$ cat src/rtl/mips_cpu_alu_muldiv.sv
// Execute-stage ALU for mips_cpu: single-cycle ALU ops, an iterative
// multiply/divide unit (one step per cycle) and architectural HI/LO.
`timescale 1ns/1ps
module mips_cpu_alu_muldiv #(
    parameter int WIDTH = 32,
    localparam int SA_W = $clog2(WIDTH)
) (
    input  logic             clk,
    input  logic             rst_n,
    input  logic             start,
    input  logic [4:0]       op,
    input  logic [WIDTH-1:0] a,
    input  logic [WIDTH-1:0] b,
    input  logic [SA_W-1:0]  sa,
    output logic [WIDTH-1:0] result,
    output logic             zero,
    output logic             done,
    output logic             busy,
    output logic [WIDTH-1:0] hi,
    output logic [WIDTH-1:0] lo
);

    localparam int CNT_W = SA_W + 1;

    typedef enum logic [4:0] {
        OP_AND   = 5'd0,  OP_OR    = 5'd1,  OP_ADD   = 5'd2,  OP_SUB   = 5'd3,
        OP_SLT   = 5'd4,  OP_XOR   = 5'd5,  OP_SLL   = 5'd6,  OP_SRL   = 5'd7,
        OP_SRA   = 5'd8,  OP_SLLV  = 5'd9,  OP_SRLV  = 5'd10, OP_SRAV  = 5'd11,
        OP_LUI   = 5'd12, OP_SLTU  = 5'd13, OP_PASSA = 5'd14, OP_PASSB = 5'd15,
        OP_MULT  = 5'd16, OP_MULTU = 5'd17, OP_DIV   = 5'd18, OP_DIVU  = 5'd19,
        OP_MTHI  = 5'd20, OP_MTLO  = 5'd21, OP_MFHI  = 5'd22, OP_MFLO  = 5'd23
    } op_e;

    typedef enum logic {S_IDLE, S_RUN} state_e;

    state_e state, state_nxt;

    logic                 accept, is_md_op, last_step;
    logic [WIDTH-1:0]     alu_res;
    logic                 op_signed, a_neg, b_neg;
    logic [WIDTH-1:0]     abs_a, abs_b;

    // Iteration state: acc is the product high half / partial remainder,
    // mq the product low half / dividend-then-quotient, mag_op the
    // multiplicand or divisor magnitude.
    logic [WIDTH-1:0]     acc, mq, mag_op, a_lat;
    logic                 md_div, neg_q, neg_r, dvz;
    logic [CNT_W-1:0]     cnt;

    logic [WIDTH:0]       mul_sum, div_shift, div_diff;
    logic [WIDTH-1:0]     acc_step, mq_step, hi_fin, lo_fin;
    logic [2*WIDTH-1:0]   prod, prod_fix;

    assign busy      = (state == S_RUN);
    assign accept    = start && (state == S_IDLE);
    assign is_md_op  = (op inside {OP_MULT, OP_MULTU, OP_DIV, OP_DIVU});
    assign last_step = (state == S_RUN) && (cnt == CNT_W'(WIDTH - 1));

    // Operand magnitudes; op[0] set means the unsigned variant.
    assign op_signed = ~op[0];
    assign a_neg     = op_signed & a[WIDTH-1];
    assign b_neg     = op_signed & b[WIDTH-1];
    assign abs_a     = a_neg ? -a : a;
    assign abs_b     = b_neg ? -b : b;

    // State register for the mul/div sequencer.
    always_ff @(posedge clk or negedge rst_n) begin
        if (!rst_n) state <= S_IDLE;
        else        state <= state_nxt;
    end

    // Next state: idle until a mul/div is accepted, then run WIDTH steps.
    always_comb begin
        // NOTE: every always_comb output gets a default first so no path
        // leaves it unassigned, which would infer a latch.
        state_nxt = state;
        case (state)
            S_IDLE:  if (accept && is_md_op) state_nxt = S_RUN;
            S_RUN:   if (last_step)          state_nxt = S_IDLE;
            default: state_nxt = S_IDLE;
        endcase
    end

    // Single-cycle ALU result.
    always_comb begin
        alu_res = '0;
        case (op)
            OP_AND:   alu_res = a & b;
            OP_OR:    alu_res = a | b;
            OP_ADD:   alu_res = a + b;
            OP_SUB:   alu_res = a - b;
            OP_SLT:   alu_res = WIDTH'($signed(a) < $signed(b));
            OP_XOR:   alu_res = a ^ b;
            OP_SLL:   alu_res = b << sa;
            OP_SRL:   alu_res = b >> sa;
            OP_SRA:   alu_res = $signed(b) >>> sa;
            OP_SLLV:  alu_res = b << a[SA_W-1:0];
            OP_SRLV:  alu_res = b >> a[SA_W-1:0];
            OP_SRAV:  alu_res = $signed(b) >>> a[SA_W-1:0];
            OP_LUI:   alu_res = {b[WIDTH/2-1:0], {(WIDTH/2){1'b0}}};
            OP_SLTU:  alu_res = WIDTH'(a < b);
            OP_PASSA: alu_res = a;
            OP_PASSB: alu_res = b;
            OP_MTHI:  alu_res = a;
            OP_MTLO:  alu_res = a;
            OP_MFHI:  alu_res = hi;
            OP_MFLO:  alu_res = lo;
            default:  alu_res = '0;
        endcase
    end

    // One shift-add (multiply) or restoring-subtract (divide) step, plus
    // the sign fix-up applied on the final step.
    always_comb begin
        mul_sum   = {1'b0, acc} + {1'b0, mag_op};
        div_shift = {acc, mq[WIDTH-1]};
        div_diff  = div_shift - {1'b0, mag_op};
        acc_step  = acc;
        mq_step   = mq;
        if (md_div) begin
            if (!div_diff[WIDTH]) begin
                acc_step = div_diff[WIDTH-1:0];
                mq_step  = {mq[WIDTH-2:0], 1'b1};
            end else begin
                acc_step = div_shift[WIDTH-1:0];
                mq_step  = {mq[WIDTH-2:0], 1'b0};
            end
        end else if (mq[0]) begin
            acc_step = mul_sum[WIDTH:1];
            mq_step  = {mul_sum[0], mq[WIDTH-1:1]};
        end else begin
            acc_step = {1'b0, acc[WIDTH-1:1]};
            mq_step  = {acc[0], mq[WIDTH-1:1]};
        end

        prod     = {acc_step, mq_step};
        prod_fix = neg_q ? -prod : prod;
        if (!md_div) begin
            hi_fin = prod_fix[2*WIDTH-1:WIDTH];
            lo_fin = prod_fix[WIDTH-1:0];
        end else if (dvz) begin
            hi_fin = a_lat;
            lo_fin = '1;
        end else begin
            hi_fin = neg_r ? -acc_step : acc_step;
            lo_fin = neg_q ? -mq_step  : mq_step;
        end
    end

    // Datapath and architectural registers.
    always_ff @(posedge clk or negedge rst_n) begin
        // NOTE: the iteration registers are reset along with the outputs so
        // an aborted operation leaves no stale state behind.
        if (!rst_n) begin
            result <= '0;
            zero   <= 1'b1;
            done   <= 1'b0;
            hi     <= '0;
            lo     <= '0;
            acc    <= '0;
            mq     <= '0;
            mag_op <= '0;
            a_lat  <= '0;
            md_div <= 1'b0;
            neg_q  <= 1'b0;
            neg_r  <= 1'b0;
            dvz    <= 1'b0;
            cnt    <= '0;
        end else begin
            // NOTE: non-blocking assignments throughout so every register
            // samples pre-edge values regardless of statement order.
            done <= 1'b0;
            if (accept && is_md_op) begin
                md_div <= op[1];
                acc    <= '0;
                mq     <= op[1] ? abs_a : abs_b;
                mag_op <= op[1] ? abs_b : abs_a;
                neg_q  <= a_neg ^ b_neg;
                neg_r  <= a_neg;
                dvz    <= (b == '0);
                a_lat  <= a;
                cnt    <= '0;
            end else if (accept) begin
                result <= alu_res;
                zero   <= (alu_res == '0);
                done   <= 1'b1;
                if (op == OP_MTHI) hi <= a;
                if (op == OP_MTLO) lo <= a;
            end else if (state == S_RUN) begin
                acc <= acc_step;
                mq  <= mq_step;
                cnt <= cnt + CNT_W'(1);
                if (last_step) begin
                    hi     <= hi_fin;
                    lo     <= lo_fin;
                    result <= lo_fin;
                    zero   <= (lo_fin == '0);
                    done   <= 1'b1;
                end
            end
        end
    end

endmodule

$ cat config.mk
export PLATFORM = asap7
export DESIGN_NAME = mips_cpu_alu_muldiv
export DESIGN_NICKNAME = d
export VERILOG_FILES = /design/src/rtl/mips_cpu_alu_muldiv.sv
export SDC_FILE = /design/constraint.sdc
export NUM_CORES = 2
export LEC_CHECK = 0
export BUFFER_PORTS_ARGS = -buffer_cell BUFx4_ASAP7_75t_R
export CAP_MARGIN = 20
export CORE_MARGIN = 3
export CORE_UTILIZATION = 55
export CORNER = BC
export DETAILED_ROUTE_END_ITERATION = 8
export MAX_ROUTING_LAYER = M5
export PLACE_DENSITY = 0.78
export SLEW_MARGIN = 10
export SYNTH_ARGS = -nofsm -noshare
export SYNTH_HDL_FRONTEND = slang
export SYNTH_SLANG_ARGS = --single-unit
$ cat constraint.sdc
# times in ps, capacitances in fF
create_clock -name clk -period 915 [get_ports clk]
set_clock_uncertainty 10 [all_clocks]
set_input_delay 183 -clock clk [delete_from_list [all_inputs] [get_ports clk]]
set_output_delay 183 -clock clk [all_outputs]
set_load 1 [all_outputs]
Yosys cells after proc, flatten, opt, wreduce, memory -nomap -nowiden
Index checks and enable logic that the tools add are counted.

cells by class
  add/subtract/negate cells = 10
  $lt $le $gt $ge = 2
  eq/ne operators = 27
  shift-type cells = 6
  multiplexer cells = 46
  bitwise operators = 9
  reductions and logical operators = 16

operators with widths
  kind                number
  $mux 32             30
  $pmux 32 s18        1
  $neg 32->32         4
  $logic_not 32->1    3
  $lt 32x32->1        2
  $mux 64             1
  $neg 64->64         1
  $shl 32x5->32       2
  $shr 32x5->32       2
  $sshr 32x5->32      2
  $eq 5x4->1 const B  8
  $eq 5x5->1 const B  8
  $add 32x32->33      1
  $sub 33x32->33      1
  $add 32x32->32      1
  $and 32x32->32      1
  $or 32x32->32       1
  $sub 32x32->32      1
  $xor 32x32->32      1
  $eq 5x3->1 const B  4
  $mux 6              3
  $eq 5x2->1 const B  2
  $mux 1              10
  $reduce_and 4->1    2
  15 further kinds    24

word-level totals
  flip-flop bits (word level) = 237
  input bits = 77
  output and inout bits = 99

Logic depth before layout (Yosys ltp)
  depth in word-level cells = 11
  gate-level depth with buffers = 22
  mapped depth without buffers = 20

Worst setup path before layout
No wires, ideal clock.

  path kind = in2reg
  from = in a[4]
  to = reg mq[29]
  setup time = 15.2 ps
  arrival time = 615.3 ps
  data required time = 889.8 ps
  setup slack = 274.5 ps
  stages on the path = 17
  cells stage by stage = BUFx2 -> OR4x1 -> OR4x1 -> OR3x1 -> OR4x1 -> OR3x1 -> OR4x1 -> OR5x1 -> OR3x1 -> OR4x1 -> OR3x1 -> NAND2x1 -> XNOR2x2 -> AND2x2 -> OR3x1 -> OA211x2 -> AOI21x1

on the way
  word-level cells in the longest chain between the ends = 4

ends and longest elaborated chain
  element                 line  text
  start: declaration      12    input logic [WIDTH-1:0] a,
  $neg 32->32             63    assign abs_a = a_neg ? -a : a;
  $mux 32                 63
  $mux 32                 176   mq <= op[1] ? abs_a : abs_b;
  $mux 32                 173   if (accept && is_md_op) begin
  end signal: assignment  176
  end signal: assignment  191   mq <= mq_step;
  end: declaration        46    logic [WIDTH-1:0] acc, mq, mag_op, a_lat;

Every way passes these cells.
A chain may end at the register's enable or synchronous reset.

Worst setup path after layout
  from = in op[1]
  to = reg zero

on the way
  word-level cells in the longest chain between the ends = 5
  elaborated cells between the ends (all ways) = 32
  classes of those cells = eq/ne (23); mux (2); bitwise (1); reduce/logical (6)

ends and longest elaborated chain
  element                                                                       line     text
  start: declaration                                                            11       input logic [4:0] op,
  $eq 5x5->1, or another cell as far along                                      87       case (op)
  $reduce_or 3->1 (no source line) / $reduce_bool 4->1 (equally long branches)  n/a
  $pmux 32 s18 / $logic_and 1x1->1 (equally long branches)                      87, 173
  $logic_not 32->1 / $not 1->1 (equally long branches)                          n/a
  $mux 1 / $reduce_and 3->1 (equally long branches)                             n/a
  end signal: assignment                                                        185      zero <= (alu_res == '0);
  end signal: assignment                                                        197      zero <= (lo_fin == '0);
  end: declaration                                                              16       output logic zero,

Several ways; a longest one is shown, not always the timed one.

==> flow_metrics.env <==
export IMPL_ys_top_cells_by_area="DFFASRHQNx1 16%, AO21x1 9.0%, XNOR2x2 7.3%"
export IMPL_drt_pass1_iter_count=8
export IMPL_layout_nets=4802
export IMPL_p_switching_w=0.00265
export IMPL_pwr_share_comb=0.763
export IMPL_numPortBuffers=175
export IMPL_required_ps=956
export IMPL_avgViaCountPerCell=10.1
export IMPL_synth_cells=4689
export IMPL_clock_power_share=0.057
export IMPL_status="completed"
export IMPL_synth_xor_area_share=0.101
export IMPL_ys_types=50
export IMPL_drive_gt1_frac=0.385
export IMPL_cts_resized_gates=0
export IMPL_p_seq_frac=0.180
export IMPL_clock_path_buffers=3
export IMPL_ant_nets=0
export IMPL_critPathKind="in -> reg"
export IMPL_root_buffer="BUFx8"
export IMPL_htreeDepth=1
export IMPL_sw_frac_of_total=0.472
export IMPL_dieArea_um2=1410
export IMPL_grt_max_degree=99
export IMPL_end_kind="register"
export IMPL_synth_top_cell_area_share=0.165
export IMPL_finalSetupViolations=0
export IMPL_drv_slew=0
export IMPL_cp_max_fo=41
export IMPL_synth_compound_area_frac=0.367
export IMPL_m3WireLength_um=8850
export IMPL_overflow=0
export IMPL_vdd_drop_max_v=0.00661
export IMPL_yosys_warnings=1
export IMPL_wl_um=19500
export IMPL_yosysSeqAreaShare=0.165
export IMPL_whs_path_depth=1
export IMPL_hold_viol_final=0
export IMPL_die_w_um=37.5
export IMPL_numCtsBuffers=15
export IMPL_max_freq_ghz=1.38
export IMPL_clkSlewWorstSetupHoldPaths_ps=14
export IMPL_coreArea_um2=976
export IMPL_synth_top_area_cell="DFFASRHQNx1"
export IMPL_fin_crit_sh=0.792
export IMPL_start_util=0.559
export IMPL_tns_ps=0
export IMPL_die_h_um=37.5
export IMPL_postCtsSetupBuffers=0
export IMPL_ioPinCount=176
export IMPL_rows=115
export IMPL_synth_area_um2=546
export IMPL_ff2ff_path_depth=18
export IMPL_finalNonFillerCells=5015
export IMPL_synth_ff_type="DFFASRHQNx1"
export IMPL_routabilityCongestion=0.882
export IMPL_grt_total_usage=0.202
export IMPL_wirelength_m2_um=5490
export IMPL_ys_seq_elements=237
export IMPL_r2r_start="mq[31]"
export IMPL_cp_arrival_ps=766
export IMPL_cts_hold_buf=0
export IMPL_whs_endpoint="result[8]"
export IMPL_hold_path_class="reg -> reg"
export IMPL_grt_pass1_vias=40800
export IMPL_rsz0062_at_grt="no"
export IMPL_wl_per_cell_um=3.88
export IMPL_cts_sinks=237
export IMPL_worst_pin_slew_ps=291
export IMPL_grt_pass1_wl_um=27000
export IMPL_reg2reg_slack_ps=269
export IMPL_dp_cells=4990
export IMPL_wl_m4_um=4240
export IMPL_fillCellCount=5345
export IMPL_synth_adder_area_share=0.0246
export IMPL_synth_comb_area_leader="compound AO/OA/AOI/OAI gates"
export IMPL_internal_power_w=0.00295
export IMPL_drc=0
export IMPL_cts_tree="done"
export IMPL_num_vias=50700
export IMPL_cellLeakagePower_nw=357
export IMPL_yosys_area_share_simple=0.257
export IMPL_async_flop_share=1.00
export IMPL_area_growth_pct=2.69
export IMPL_fin_util=0.574
export IMPL_hp_start="result[8]"
export IMPL_powerDensity_nw_per_um2=9990
export IMPL_insertion_delay_ps=68
export IMPL_layout_min_cycle_time_ps=725
export IMPL_slew_headroom=0.0921
export IMPL_drv_cap=0
export IMPL_hpwlAfterDp_um=14800
export IMPL_start_kind="primary input"
export IMPL_diodes=0
export IMPL_drtIter0Drc=1957
export IMPL_crit_reg2reg_capture="hi[28]"
export IMPL_synth_area_per_cell_um2=0.116
## worst max-delay path, cell delays in order
cell and delay, ps:
BUFx4 29, INVx2 56, OR5x1 46, OAI21x1 47, BUFx3 44, AO21x1 27
OA22x2 19, OA211x2 30, AO32x1 25, OR3x1 21, OR3x1 23, AO21x1 18
OR5x1 29, OR5x1 33, OR4x1 29, OR5x1 33, OR5x1 35, AOI22x1 12
## layout by cell type (no fill, tap or decap), drive strengths merged, types with 3 or more instances in the layout
cell	count
OA31	19
DFFASRHQN	237
XNOR2	247
OA222	13
AO22	61
OR4	84
AO222	12
OR5	38
AND4	91
CKINVDC	3
AOI211	43
AND2	390
NAND2	248
AND5	13
INV	326
AO211	20
OAI22	70
AOI22	24
AO221	107
TIEHI	237
XOR2	95
OA22	37
NAND3	13
OAI21	78
NOR3	16
OA21	245
OR2	131
OA211	247
AND3	176
OA221	3
AOI21	119
FA	6
AOI221	10
AO21	560
AO32	39
AO31	16
BUF	231
OR3	192
MAJ	93
NOR2	135
## layout make-up
cell class                      count  area, um2  share of cell area
Timing Repair Buffer              212       22.2              0.0397
Tie cell                          237       10.4              0.0185
Inverter                          323       14.2              0.0253
Multi-Input combinational cell   3693        409               0.730
Clock inverter                      6       1.28             0.00229
Tap cell                          288       8.40              0.0150
Clock buffer                       19       5.03             0.00898
Sequential cell                   237       89.8               0.160
## worst max path at each step
stage,from,to,cells past startpoint
final,op[1],zero,18
after global routing,op[1],zero,17
after CTS,op[1],zero,17
after detailed placement,op[1],zero,17
after global placement,op[1],zero,17
after floorplan,a[4],mq[29],17
## power by group through the flow
stage               clock [W]  sequential (W)  combinational [W]
CTS                  0.000317        0.000999            0.00419
floorplan                   0        0.000797            0.00379
detailed placement          0         0.00101            0.00419
global placement            0         0.00100            0.00416
finish               0.000321         0.00101            0.00427
global route         0.000329         0.00102            0.00437
## stage by stage
step / worst slack, ps / power, W / hold WS, ps / instance area, um2
floorplan: 274 / 0.00459 / 26.9 / 556
detailed placement: 136 / 0.00519 / 28.5 / 554
finish: 190 / 0.00560 / 28.6 / 560
global route: 190 / 0.00571 / 29.9 / 560
CTS: 210 / 0.00551 / 28.6 / 560
global placement: 143 / 0.00516 / 28.3 / 553
## cell families after synthesis
group,Yosys count
AOI/OAI and AO/OA,1725
and+or+nand+nor,1527
buffers and inverters,758
xor gates and xnor gates,342
DFF,237
adders and majority gates,99
other,1
## synthesized netlist by cell type (all sizes together), types with 84 or more instances
library cell and instances:
XOR2 95, MAJ 93, BUF 435, AO21 560
DFFASRHQN 237, AND2 390, NOR2 135, OR4 84
AND4 91, OA211 247, OA21 245, AOI21 119
AO221 107, OR3 192, XNOR2 247, NAND2 248
INV 323, OR2 131, AND3 176
## layer usage
layer	global-route usage	share of wire	vias to the layer above
M1	-	-	16800
M2	0.343	0.28	26900
M3	0.302	0.45	6149
M4	0.0791	0.22	821
M5	0.0344	0.045	0
M6	-	0	0
M7	-	0	-
## sequential cells by signal, summed over array words and instances, names as in the netlist, 6 cells and up
signal  flops
acc        32
mq         32
cnt         6
hi         32
lo         32
mag_op     32
a_lat      32
result     32
(Power assumes the default switching activity.)
